[src/rtl/pc_sequencer.sv]
// Eight-phase instruction sequencer: fetches one- or two-word instructions, drives PC-stack ops and PC nibble writes.
// Optional feature: define PC_SEQ_JCN_EN to make JCN (opr 0x1) a two-word conditional page-local jump.
module pc_sequencer (
  input  logic       clock,
  input  logic       reset_n,
  input  logic       halt_req,
  input  logic [3:0] data,
  input  logic       cond,
  output logic [2:0] cycle,
  output logic       halt,
  output logic [1:0] control,
  output logic [1:0] pc_next_sel,
  output logic [2:0] pc_write_enable,
  output logic [3:0] inst_operand,
  output logic [3:0] opr,
  output logic [3:0] opa,
  output logic       stack_ovf,
  output logic       stack_unf
);

  localparam int unsigned NIB_W   = 4;
  localparam int unsigned CYC_W   = 3;
  localparam int unsigned CTL_W   = 2;
  localparam int unsigned SEL_W   = 2;
  localparam int unsigned WE_W    = 3;
  localparam int unsigned DEPTH_W = 2;

  localparam logic [CTL_W-1:0] CTRL_NOP  = CTL_W'(0);
  localparam logic [CTL_W-1:0] CTRL_PUSH = CTL_W'(1);
  localparam logic [CTL_W-1:0] CTRL_POP  = CTL_W'(2);

  localparam logic [SEL_W-1:0] PC_FROM_INC  = SEL_W'(0);
  localparam logic [SEL_W-1:0] PC_FROM_INST = SEL_W'(1);

  localparam logic [WE_W-1:0] WE_HI  = 3'b100;
  localparam logic [WE_W-1:0] WE_MID = 3'b010;
  localparam logic [WE_W-1:0] WE_LO  = 3'b001;

  localparam logic [NIB_W-1:0] OP_JCN = 4'h1;
  localparam logic [NIB_W-1:0] OP_JUN = 4'h4;
  localparam logic [NIB_W-1:0] OP_JMS = 4'h5;
  localparam logic [NIB_W-1:0] OP_BBL = 4'hC;

  typedef enum logic [1:0] {
    ST_FETCH1 = 2'd0,
    ST_FETCH2 = 2'd1,
    ST_FLUSH  = 2'd2,
    ST_HALTED = 2'd3
  } state_e;

  state_e               state_q,   state_d;
  logic [CYC_W-1:0]     cycle_q,   cycle_d;
  logic                 halt_q,    halt_d;
  logic [NIB_W-1:0]     opr_q,     opr_d;
  logic [NIB_W-1:0]     opa_q,     opa_d;
  logic [NIB_W-1:0]     w2_opr_q,  w2_opr_d;
  logic [NIB_W-1:0]     w2_opa_q,  w2_opa_d;
  logic                 cond_q,    cond_d;
  logic [DEPTH_W-1:0]   depth_q,   depth_d;
  logic                 ovf_q,     ovf_d;
  logic                 unf_q,     unf_d;
  logic [CTL_W-1:0]     ctrl_q,    ctrl_d;
  logic [SEL_W-1:0]     sel_q,     sel_d;
  logic [WE_W-1:0]      we_q,      we_d;
  logic [NIB_W-1:0]     operand_q, operand_d;

  logic is_jun;
  logic is_jms;
  logic is_jcn;
  logic is_bbl;
  logic two_word;
  logic full_jump;
  logic jcn_taken;
  logic cond_s;

  assign is_jun = (opr_q == OP_JUN);
  assign is_jms = (opr_q == OP_JMS);
  assign is_bbl = (opr_q == OP_BBL);

`ifdef PC_SEQ_JCN_EN
  assign is_jcn = (opr_q == OP_JCN);
  assign cond_s = cond;
`else
  logic unused_cond;
  assign is_jcn      = 1'b0;
  assign cond_s      = 1'b0;
  assign unused_cond = cond;
`endif

  assign two_word  = is_jun | is_jms | is_jcn;
  assign full_jump = is_jun | is_jms;
  assign jcn_taken = is_jcn & cond_q;

  // State and registered outputs
  always_ff @(posedge clock or negedge reset_n) begin
    if (!reset_n) begin
      state_q   <= ST_FETCH1;
      cycle_q   <= '0;
      halt_q    <= 1'b0;
      opr_q     <= '0;
      opa_q     <= '0;
      w2_opr_q  <= '0;
      w2_opa_q  <= '0;
      cond_q    <= 1'b0;
      depth_q   <= '0;
      ovf_q     <= 1'b0;
      unf_q     <= 1'b0;
      ctrl_q    <= CTRL_NOP;
      sel_q     <= PC_FROM_INC;
      we_q      <= '0;
      operand_q <= '0;
    end else begin
      state_q   <= state_d;
      cycle_q   <= cycle_d;
      halt_q    <= halt_d;
      opr_q     <= opr_d;
      opa_q     <= opa_d;
      w2_opr_q  <= w2_opr_d;
      w2_opa_q  <= w2_opa_d;
      cond_q    <= cond_d;
      depth_q   <= depth_d;
      ovf_q     <= ovf_d;
      unf_q     <= unf_d;
      ctrl_q    <= ctrl_d;
      sel_q     <= sel_d;
      we_q      <= we_d;
      operand_q <= operand_d;
    end
  end

  // Next state, then outputs for the phase about to begin (so they register in step with cycle)
  always_comb begin
    state_d   = state_q;
    cycle_d   = cycle_q + CYC_W'(1);
    halt_d    = halt_q;
    opr_d     = opr_q;
    opa_d     = opa_q;
    w2_opr_d  = w2_opr_q;
    w2_opa_d  = w2_opa_q;
    cond_d    = cond_q;
    depth_d   = depth_q;
    ovf_d     = ovf_q;
    unf_d     = unf_q;
    ctrl_d    = CTRL_NOP;
    sel_d     = PC_FROM_INC;
    we_d      = '0;
    operand_d = '0;

    case (state_q)
      ST_FETCH1: begin
        if (cycle_q == CYC_W'(3)) opr_d = data;
        if (cycle_q == CYC_W'(4)) opa_d = data;
        if (cycle_q == CYC_W'(7)) begin
          if (two_word) begin
            state_d = ST_FETCH2;
          end else if (is_bbl) begin
            state_d = ST_FLUSH;
          end else if (halt_req) begin
            state_d = ST_HALTED;
            halt_d  = 1'b1;
          end
        end
      end
      ST_FETCH2: begin
        if (cycle_q == CYC_W'(3)) w2_opr_d = data;
        if (cycle_q == CYC_W'(4)) begin
          w2_opa_d = data;
          cond_d   = cond_s;
        end
        if (cycle_q == CYC_W'(7)) begin
          state_d = halt_req ? ST_HALTED : ST_FETCH1;
          halt_d  = halt_req;
        end
      end
      ST_FLUSH: begin
        if (cycle_q == CYC_W'(7)) begin
          state_d = halt_req ? ST_HALTED : ST_FETCH1;
          halt_d  = halt_req;
        end
      end
      ST_HALTED: begin
        cycle_d = '0;
        if (!halt_req) begin
          state_d = ST_FETCH1;
          halt_d  = 1'b0;
        end
      end
      default: begin
        state_d = ST_FETCH1;
        cycle_d = '0;
      end
    endcase

    if (state_d == ST_FETCH2) begin
      case (cycle_d)
        CYC_W'(2): if (is_jms) ctrl_d = CTRL_PUSH;
        CYC_W'(5): begin
          if (full_jump) begin
            we_d      = WE_HI;
            operand_d = opa_q;
          end
        end
        CYC_W'(6): begin
          if (full_jump || jcn_taken) begin
            we_d      = WE_MID;
            operand_d = w2_opr_q;
          end
        end
        CYC_W'(7): begin
          if (full_jump || jcn_taken) begin
            we_d      = WE_LO;
            operand_d = w2_opa_q;
          end
        end
        default: ;
      endcase
    end else if (state_d == ST_FLUSH && cycle_d == CYC_W'(2)) begin
      ctrl_d = CTRL_POP;
    end

    if (we_d != '0) sel_d = PC_FROM_INST;

    // Depth mirrors the PC-stack pointer; wrap-around is flagged, flags are sticky
    if (ctrl_d == CTRL_PUSH) begin
      if (depth_q == DEPTH_W'(3)) ovf_d = 1'b1;
      depth_d = depth_q + DEPTH_W'(1);
    end else if (ctrl_d == CTRL_POP) begin
      if (depth_q == DEPTH_W'(0)) unf_d = 1'b1;
      depth_d = depth_q - DEPTH_W'(1);
    end
  end

  assign cycle           = cycle_q;
  assign halt            = halt_q;
  assign control         = ctrl_q;
  assign pc_next_sel     = sel_q;
  assign pc_write_enable = we_q;
  assign inst_operand    = operand_q;
  assign opr             = opr_q;
  assign opa             = opa_q;
  assign stack_ovf       = ovf_q;
  assign stack_unf       = unf_q;

endmodule

[config.mk]
export PLATFORM = ihp-sg13g2
export DESIGN_NAME = pc_sequencer
export DESIGN_NICKNAME = d
export VERILOG_FILES = /design/src/rtl/pc_sequencer.sv
export SDC_FILE = /design/constraint.sdc
export NUM_CORES = 1
export LEC_CHECK = 0
export ABC_AREA = 1
export BUFFER_PORTS_ARGS = -buffer_cell sg13g2_buf_2
export CAP_MARGIN = 20
export CORE_MARGIN = 22
export CORE_UTILIZATION = 45
export DETAILED_ROUTE_END_ITERATION = 10
export GPL_TIMING_DRIVEN = 0
export PLACE_DENSITY_LB_ADDON = 0.08
export SYNTH_ARGS = -nofsm -noshare
export SYNTH_HDL_FRONTEND = slang
export SYNTH_SLANG_ARGS = --single-unit
[constraint.sdc]
create_clock -name clock -period 3 [get_ports clock]
set_clock_uncertainty 0.1 [all_clocks]
set_input_delay 0.45 -clock clock [delete_from_list [all_inputs] [get_ports clock]]
set_output_delay 0.45 -clock clock [all_outputs]
set_load 0.005 [all_outputs]
== Word level (Yosys, flattened, before mapping) ==
Index checks and enable logic that the tools add are counted.
Cells by class
  add/subtract/negate cells: 3
  equality and inequality tests: 24
  mux-type cells: 33
  bitwise gates (word level): 2
  reductions and logical operators: 13
Operators by type and width (number)
  $mux W2: 12
  $mux W4: 4
  $eq A3 B3 Y1 const B: 5
  $pmux W4 S3: 1
  $eq A2 B2 Y1 const B: 5
  $mux W1: 10
  $ne A2 B2 Y1 const B: 5
  $reduce_and A2 Y1: 5
  $mux W3: 3
  $pmux W3 S3: 1
  $eq A4 B3 Y1 const B: 2
  $eq A2 B1 Y1 const B: 3
  $eq A3 B2 Y1 const B: 2
  $pmux W2 S3: 1
  $reduce_and A6 Y1: 1
  $eq A4 B4 Y1 const B: 1
  $logic_not A2 Y1: 2
  $add A3 B1 Y3 const B: 1
  $pmux W1 S3: 1
  $reduce_and A3 Y1: 1
  $reduce_bool A3 Y1: 1
  $add A2 B1 Y2 const B: 1
  $ne A2 B1 Y1 const B: 1
  $reduce_bool A2 Y1: 1
  5 further kinds: 5
Word-level totals
  register bits: 37
  input bits: 8

== Logic depth before layout (Yosys ltp) ==
Gate-level depths: netlist of run 1.
  depth in word-level cells: 12
  gate-level depth with buffers: 12
  depth with buffers taken out: 12

== Worst setup path after synthesis of run 1 ==
Ideal clock, no wire load.
  path kind: reg-to-reg
  start point: register cycle_q[0] (netlist: cycle[0])
  end point: register ovf_q (netlist: stack_ovf)
  setup time: 0.120 ns
  arrival time: 1.096 ns
  slack: 1.684 ns
  cell stages (with the launch flop): 10
  path buffers: 1
  clock period less this slack: 1.316 ns
  path through: dfrbpq_1 nand3_1 nor2b_1 nand3_1 inv_1 nor2_1 nor2_2 buf_8 nand4_1 nand2b_1
On the way
  cells in the longest elaborated chain, start to end: 9
  elaborated cells between the ends (all ways): 15
  classes of those cells: 1 x add/sub; 5 x eq/ne; 7 x mux; 2 x reduce/logical
Ends and longest elaborated chain
  from (decl): RTL line 52  | logic [CYC_W-1:0] cycle_q, cycle_d;
  from (signal assigned): RTL line 114  | cycle_q <= cycle_d;
  $eq A3 B3 Y1: RTL line 153, 170, 176
  $mux W2 (on tied branches): RTL line 153, 170, 176
  $pmux W2 S3: RTL line 149  | case (state_q)
  $eq A2 B2 Y1: RTL line 217  | end else if (state_d == ST_FLUSH && cycle_d == CYC_W'(2)) begin
  $logic_and A1 B1 Y1: RTL line 217
  $mux W2: RTL line 217
  $mux W2 (*): RTL line 194  | if (state_d == ST_FETCH2) begin
  $eq A2 B1 Y1 (*): RTL line 224  | if (ctrl_d == CTRL_PUSH) begin
  $reduce_and A2 Y1 (no source line) (*)
  to (signal assigned): RTL line 122  | ovf_q <= ovf_d;
  to (decl): RTL line 60  | logic ovf_q, ovf_d;
Every way passes the cells marked *; elsewhere a longest branch is shown, timed or not.
A chain may end at the register's enable or synchronous reset.

== Final worst setup path of run 1 ==
  start point: register cycle_q[0] (netlist: cycle[0])
  end point: register operand_q[1] (netlist: inst_operand[1])
On the way
  cells in the longest elaborated chain, start to end: 5
  elaborated cells between the ends (all ways): 12
  classes of those cells: 1 x add/sub; 5 x eq/ne; 6 x mux
Ends and longest elaborated chain
  $add A3 B1 Y3 or $eq A3 B3 Y1 (tied branches)
  $mux W3, or another cell as far along: RTL line 149
  $eq A3 B3 Y1 or $pmux W2 S3 (tied branches): RTL line 195, 149
  $pmux W4 S3 or $eq A2 B1 Y1 (tied branches): RTL line 195, 194
  $mux W4 (*): RTL line 194
  via operand_d[1]: RTL line 65  | logic [NIB_W-1:0] operand_q, operand_d;
  to (signal assigned): RTL line 127  | operand_q <= operand_d;
  to (decl): RTL line 65
The timed path passes the listed nets; every way through them passes the cells marked *.

==> out/results.tsv, run 1 <==
metric	value	unit
finalCritPeriodShare	61.1	%
drc	0	
dpl-instance-area	3270	um2
vias	1341	
mostFrequentLayoutCell	nand2_1	
synth.top_cells.by_area	dfrbpq_1, nand2_1, nand3_1	
cts_sinks	36	
internal_power	1.18	mW
yosys.area.top_type	dfrbpq_1	
grt_overflow_total	0	
peakVddDrop	2570	uV
drv_slew	0	
setup_viol	0	
h-tree-depth	3	
dieArea	15600	um2
drv_fanout	0	
crit_buf_inv	4	
min_from	stack_unf$_DFFE_PN0P_	
cp_cell_sequence	buf_1 > nand3_1 > nor2b_1 > nand3_1 > inv_1 > nor2_1 > nor2_2 > buf_8 > buf_1 > nand3_1 > nand3_1	
cp-end-kind	flop	
worstReg2RegEnd	inst_operand[1]$_DFF_PN0_	
ys_seq_elements	36	
combPwrFrac	27.5	%
cap_violations	0	
die_h	125	um
max_slew_margin	83.4	%
synth_ff_type	dfrbpq_1	
layout_common_cells	nand2_1, dfrbpq_1, buf_2	
num_tap_cells	0	
p_leak	200	nW
max_freq	0.546	GHz
clockPowerShare	13.8	%
cp_common_cell	nand3_1	
period_minus_slack	1830	ps
post-cts-setup-buffers	0	
pin_count	33	
reg2reg_depth	11	
syn_avg_cell_area	16.1	um2
ant_nets	0	
syn2layout_area_growth	16.4	%
r2r_slack	1170	ps
cts_resized	0	
p_switching	0.449	mW
coreArea	6400	um2
cts_tree	built	
root_buffer	buf_4	
worstSetupPathType	reg -> reg	
clock_latency	220	ps
max_stage_delay	270	ps
hold_buffers	0	
crit_path_end	inst_operand[1]$_DFF_PN0_	
crit_cells	11	
yosysSeqAreaShare	60.0	%
syn-num-nets	191	
numCtsBuffers	9	
cellPowerDensity	475	nW/um2
fin_nets	240	
netlist-cell-type-count	20	
drt-vias-per-instance	5.73	
die_w	125	um
crit_slowest_cell	nand3_1	
drtIter0Drc	67	
cp-start-kind	flop	
critPathLaunch	cycle[0]$_DFF_PN0_	
clk_pin_slew_worst_paths	40	ps
r2r-start	cycle[0]$_DFF_PN0_	
io_buffers	30	
syn_inst	183	
switching_share	27.6	%
arrival	1830	ps
grt_max_degree	9	
wl_per_cell	22.8	um
post-synth-top-area-fraction	60.0	%
critPathMaxFanout	8	
critPathTopFamily	simple AND/OR/NAND/NOR gates	
synth-xor-area-share	0.494	%
drt-total-wl	5.35	mm
synth_comb_area_leader	simple AND/OR/NAND/NOR gates	
final_area	3420	um2
gr-usage-all-layers	5.03	%
rsz0062_at_grt	false	
synth_compound_gate_area_share	6.60	%
outcome	finished clean	
critPathRequiredTime	3000	ps
grt_pass1_vias	1405	
synth_area	2940	um2
yosys-mux-area-fraction	0	%
antenna_found_initial	0	
place_hpwl	4.10	mm
worst_pin_slew	417	ps
first_pass_iters	4	
rows	21	
gp_congestion	0.509	
hp-class	reg -> reg	
grt_pass1_wl	8.58	mm
fin_tns_setup	0	ps
yosys.area_share.simple	27.4	%
drive_gt1_share	18.4	%
pwr-share-seq	58.7	%
cts_buffer_depth	2	
finalHoldViolations	0	
start_util	45.9	%
ys_warn_count	1	
antenna_cells	0	
## cells by family after synthesis
logic type | after synthesis
XOR/XNOR | 1
buffers and inverters | 25
AND/OR/NAND/NOR | 99
other | 1
AO/OA/AOI/OAI | 21
flip-flops | 36
## metrics by stage
step | utilization, % | worst slack (ps) | hold WS, ps | cells | total power [mW]
CTS | 53.5 | 1170 | 187 | 234 | 1.64
finish | 53.5 | 1170 | 184 | 234 | 1.63
global placement | 50.2 | 1450 | 173 | 213 | 1.38
floorplan | - | 1680 | 168 | 183 | 1.23
global route | 53.5 | 1000 | 202 | 234 | 1.72
detailed placement | 51.1 | 1200 | 176 | 221 | 1.41
## state kept, by name, indices dropped and copies added (netlist names), 2 cells and up
| signal | cells |
|---|---|
| w2_opr_q | 4 |
| state_q | 2 |
| opa | 4 |
| depth_q | 2 |
| pc_write_enable | 3 |
| control | 2 |
| cycle | 3 |
| inst_operand | 4 |
| opr | 4 |
| w2_opa_q | 4 |
## worst reg2reg max path, stage by stage, from the launching register on
cell and delay (ps):
dfrbpq_1 190, buf_1 150, nand3_1 270, nor2b_1 140
nand3_1 130, inv_1 50, nor2_1 50, nor2_2 170
buf_8 130, buf_1 160, nand3_1 100, nand3_1 80
## synth_stat cells (2+ instances only)
| cell type | number |
|---|---|
| a21oi_1 | 2 |
| and2_1 | 2 |
| dfrbpq_1 | 36 |
| inv_1 | 23 |
| nand2_1 | 47 |
| nand2_2 | 2 |
| nand3_1 | 26 |
| nand4_1 | 2 |
| nor2_1 | 11 |
| nor3_1 | 5 |
| o21ai_1 | 18 |
## worst min path at each step
stage | to | slack (ps) | cells after the start
after global placement | stack_unf$_DFFE_PN0P_ | 170 | 1
after detailed placement | stack_unf$_DFFE_PN0P_ | 180 | 1
after CTS | stack_unf$_DFFE_PN0P_ | 190 | 1
after floorplan | w2_opa_q[0]$_DFFE_PN0P_ | 170 | 2
final | stack_unf$_DFFE_PN0P_ | 180 | 1
after global routing | stack_unf$_DFFE_PN0P_ | 200 | 1
## layer usage
| layer | part of all wire [%] | vias up | wire [um] | global-route usage [%] |
|---|---|---|---|---|
| Metal1 | - | 720 | - | - |
| Metal5 | 0 | - | 0 | 0 |
| Metal3 | 45 | 24 | 2400 | 7.96 |
| Metal2 | 54 | 597 | 2880 | 12.8 |
| Metal4 | 1.2 | 0 | 66 | 0 |
## area by class of cell
cell class                      count  area, um2
Clock buffer                        9        131
Inverter                           23        125
Tie cell                            1       7.26
Sequential cell                    36       1760
Multi-Input combinational cell    121       1010
Buffer                              2       30.8
Timing Repair Buffer               38        330
Fill cell                         385       2980
Clock inverter                      4       21.8
## power by group through the flow
stage	combinational, mW	clock, mW	sequential [mW]
after global placement	0.410	0	0.970
after CTS	0.452	0.232	0.955
after global routing	0.507	0.251	0.966
final	0.446	0.225	0.955
after detailed placement	0.447	0	0.962
after floorplan	0.267	0	0.960
(Power assumes the default switching activity.)
==> run 2: changes to the inputs <==
- clock period: 3 -> 1.5 ns (I/O delays scaled with it)
==> out/results.tsv, run 2 (synthesis gave the netlist of run 1 again) <==
metric	value	unit
outcome	finished clean	
grt_pass1_wl	8.67	mm
arrival	1390	ps
vias	1389	
grt_pass1_vias	1424	
drv_fanout	0	
worstSetupPathType	reg -> reg	
reg2reg_depth	12	
wl_per_cell	22.4	um
ant_nets	0	
metal4_wirelength	87	um
drt-total-wl	5.57	mm
max_stage_delay	200	ps
wl_metal3	2.46	mm
first_pass_iters	4	
num_tap_cells	0	
numCtsBuffers	9	
syn2layout_area_growth	23.1	%
gr-usage-all-layers	5.09	%
cellPowerDensity	961	nW/um2
clk_pin_slew_worst_paths	40	ps
worst_pin_slew	265	ps
fin_nets	254	
cp_common_cell	nand3_1	
crit_slowest_cell	dfrbpq_2	
max_slew_margin	89.4	%
clock_latency	230	ps
drv_slew	0	
place_hpwl	4.10	mm
pin_count	33	
mostFrequentLayoutCell	nand2_1	
cp-start-kind	flop	
finalCritPeriodShare	93.2	%
setup_viol	0	
rsz0062_at_grt	false	
root_buffer	buf_4	
io_buffers	30	
cap_violations	0	
routed.top_layer	Metal4	
coreArea	6400	um2
die_w	125	um
h-tree-depth	3	
final_area	3620	um2
drc	0	
hold_buffers	0	
layout_common_cells	nand2_1, dfrbpq_1, buf_2	
peakVddDrop	6170	uV
r2r_slack	100	ps
cts_buffer_depth	2	
p_total	3.48	mW
drtIter0Drc	55	
p_leak	190	nW
critPathRequiredTime	1490	ps
cts_sinks	36	
grt_max_degree	9	
critPathMaxFanout	8	
drive_gt1_share	23.4	%
dieArea	15600	um2
start_util	45.9	%
finalHoldViolations	0	
die_h	125	um
hp-class	in -> async	
metal2_length	3.02	mm
dpl-instance-area	3270	um2
drt-vias-per-instance	5.60	
cp-end-kind	flop	
cts_tree	built	
period_minus_slack	1400	ps
antenna_cells	0	
antenna_found_initial	0	
max_freq	0.715	GHz
cp_cell_sequence	buf_8 > nand3_1 > buf_4 > nand2_2 > nand3_1 > buf_2 > nand2_2 > nor2_2 > buf_8 > buf_8 > nand3_1 > nand3_1	
gp_congestion	0.509	
rows	21	
grt_overflow_total	0	
==> run 2: cell count changes in the layout (fill, tap and decap cells not counted), sizes merged <==
cell  previous run  this run
buf             49        63
==> run 2: metrics by stage <==
step | TNS [ps] | setup WS (ps) | std cells | hold slack [ps] | util (%)
5_1_grt | 0 | 4.09 | 248 | 69.2 | 56.5
6_report | 0 | 102 | 248 | 86.3 | 56.5
3_5_place_dp | -1880 | -299 | 221 | 176 | 51.1
4_1_cts | 0 | 4.53 | 239 | 80.6 | 54.4
3_3_place_gp | -210 | -50.4 | 213 | 173 | 50.2
2_1_floorplan | 0 | 184 | 183 | 168 | -
==> run 2: report_power, final <==
part           switching, mW  internal, mW
logic                  0.589         0.511
registers              0.151          1.77
clock network          0.225         0.228
total                  0.965          2.51
==> run 2: path summary, 6_finish.rpt <==
| kind | to | from |
|---|---|---|
| max | inst_operand[1]$_DFF_PN0_ | cycle[0]$_DFF_PN0_ |
| min | state_q[1]$_DFF_PN0_ | reset_n |
| max reg2reg | inst_operand[1]$_DFF_PN0_ | cycle[0]$_DFF_PN0_ |
| min reg2reg | stack_unf$_DFFE_PN0P_ | stack_unf$_DFFE_PN0P_ |
| max in group asynchronous | opr[2]$_DFFE_PN0P_ | reset_n |
| min in group clock | w2_opr_q[1]$_DFFE_PN0P_ | data[1] |
==> run 2: final cells by class <==
| type | instances | area, um2 |
|---|---|---|
| buffer | 2 | 30.8 |
| clock buffer | 9 | 131 |
| clock inverter | 4 | 21.8 |
| fill | 381 | 2780 |
| inverter | 23 | 125 |
| multi-input combinational | 121 | 1040 |
| sequential | 36 | 1770 |
| tie | 1 | 7.26 |
| timing repair buffer | 52 | 494 |
==> run 2: layer usage <==
metal   track usage (%)  vias to the layer above
Metal4                0                        0
Metal2             12.9                      619
Metal5                0                        -
Metal3             8.05                       21
Metal1                -                      749
==> run 2: repair_timing <==
action                                  4_1_cts  5_1_grt
pin swaps                                     2        7
endpoints found under the setup margin       11       11
setup buffers                                 5        9
gates resized for setup                       4       15
==> run 2: worst max-delay path, delay by kind of cell, from the launching register on <==
| family | cells | cell delay (ps) |
|---|---|---|
| simple gates | 7 | 500 |
| buf+inv | 5 | 470 |
| flops | 1 | 200 |
==> run 3: changes to the inputs <==
- RECOVER_POWER: unset -> 50
==> out/results.tsv, run 3 (synthesis gave the netlist of run 1 again) <==
metric	value	unit
layout_common_cells	nand2_1, dfrbpq_1, buf_1	
final.setup.worst_slack	105	ps
max_stage_delay	200	ps
cap_violations	0	
hold_buffers	0	
clockPowerShare	13.1	%
place_hpwl	4.10	mm
drtIter0Drc	64	
grt_pass1_wl	8.67	mm
p_switching	0.963	mW
clk_pin_slew_worst_paths	40	ps
die_w	125	um
coreArea	6400	um2
dieArea	15600	um2
arrival	1390	ps
cellPowerDensity	964	nW/um2
antenna_found_initial	0	
wl_per_cell	22.3	um
p_leak	190	nW
fill_cells	387	
fin_nets	254	
p_total	3.46	mW
clock_latency	230	ps
first_pass_iters	4	
worst_pin_slew	277	ps
cp-start-kind	flop	
peakVddDrop	6160	uV
cp_cell_sequence	buf_8 > nand3_1 > buf_4 > nand2_2 > nand3_1 > buf_2 > nand2_2 > nor2_2 > buf_8 > buf_8 > nand3_1 > nand3_1	
cts_sinks	36	
fin_cells	248	
start_util	45.9	%
mostFrequentLayoutCell	nand2_1	
root_buffer	buf_4	
crit_slowest_cell	dfrbpq_2	
antenna_cells	0	
vias	1387	
drc	0	
drv_fanout	0	
hp-class	in -> async	
grt_max_degree	9	
worstSetupPathType	reg -> reg	
critPathRequiredTime	1490	ps
h-tree-depth	3	
rows	21	
finalCritPeriodShare	93.0	%
gp_congestion	0.509	
io_buffers	30	
gr-usage-all-layers	5.09	%
drt-total-wl	5.54	mm
combPwrFrac	31.4	%
dp_cells	221	
max_freq	0.717	GHz
critPathMaxFanout	8	
switching_share	27.8	%
grt_pass1_vias	1424	
place_worst_setup_slack	-299	ps
finalHoldViolations	0	
setup_viol	0	
syn2layout_area_growth	22.1	%
grt_overflow_total	0	
num_tap_cells	0	
period_minus_slack	1390	ps
cp-end-kind	flop	
drive_gt1_share	16.9	%
cts_buffer_depth	2	
cp_common_cell	nand3_1	
pin_count	33	
internal_power	2.50	mW
numCtsBuffers	9	
rsz0062_at_grt	false	
cts_tree	built	
ant_nets	0	
pwr-share-seq	55.6	%
drv_slew	0	
drt-vias-per-instance	5.59	
max_slew_margin	88.9	%
die_h	125	um
outcome	finished clean	
==> run 3: timing repair <==
action                     CTS  global route
setup endpoints to repair   11            11
pin swaps                    2             7
gates resized for setup      4            15
setup buffers                5             9
==> run 3: final timing paths <==
path | from | end | slack, ps | cells after the start
setup / recovery | cycle[0]$_DFF_PN0_ | inst_operand[1]$_DFF_PN0_ | 110 | 12
hold / removal | reset_n | state_q[1]$_DFF_PN0_ | 120 | 1
setup reg to reg | cycle[0]$_DFF_PN0_ | inst_operand[1]$_DFF_PN0_ | 110 | 12
hold reg to reg | stack_unf$_DFFE_PN0P_ | stack_unf$_DFFE_PN0P_ | 180 | 1
max in group asynchronous | reset_n | opr[2]$_DFFE_PN0P_ | 630 | 3
min in group clock | data[1] | w2_opr_q[1]$_DFFE_PN0P_ | 130 | 3
==> run 3: stage by stage <==
stage | area, um2 | setup TNS [ps] | hold slack, ps | utilization (%)
2_1_floorplan | 2940 | 0 | 168 | -
3_3_place_gp | 3210 | -210 | 173 | 50.2
3_5_place_dp | 3270 | -1880 | 176 | 51.1
4_1_cts | 3480 | 0 | 80.6 | 54.4
5_1_grt | 3590 | 0 | 104 | 56.1
6_report | 3590 | 0 | 120 | 56.1
==> run 3: critical path, delay by kind of cell, from the launching register on <==
family	cells	cell delay [ps]
buffers and inverters	5	470
DFF	1	200
and+or+nand+nor	7	500
==> run 3: cell type report <==
| cell class | count | area, um2 | area share (%) |
|---|---|---|---|
| Buffer | 2 | 30.8 | 0.859 |
| Clock buffer | 9 | 131 | 3.64 |
| Clock inverter | 4 | 21.8 | 0.606 |
| Inverter | 23 | 125 | 3.49 |
| Multi-Input combinational cell | 121 | 1040 | 29.1 |
| Sequential cell | 36 | 1770 | 49.2 |
| Tie cell | 1 | 7.26 | 0.202 |
| Timing Repair Buffer | 52 | 464 | 12.9 |
==> run 3: metal layers <==
metal / wire length [um] / up-vias / part of all wire [%] / GRT usage, %
Metal5: 0 / - / 0 / 0
Metal4: 78 / 0 / 1.4 / 0
Metal1: - / 749 / - / -
Metal3: 2450 / 23 / 44 / 8.05
Metal2: 3010 / 615 / 54 / 12.9
==> run 3: power groups by stage <==
stage | logic (mW) | clock network, mW | registers [mW]
2_1_floorplan | 0.534 | 0 | 1.92
3_3_place_gp | 0.819 | 0 | 1.94
3_5_place_dp | 0.894 | 0 | 1.92
4_1_cts | 0.951 | 0.463 | 1.91
5_1_grt | 1.21 | 0.502 | 1.95
6_report | 1.09 | 0.452 | 1.92
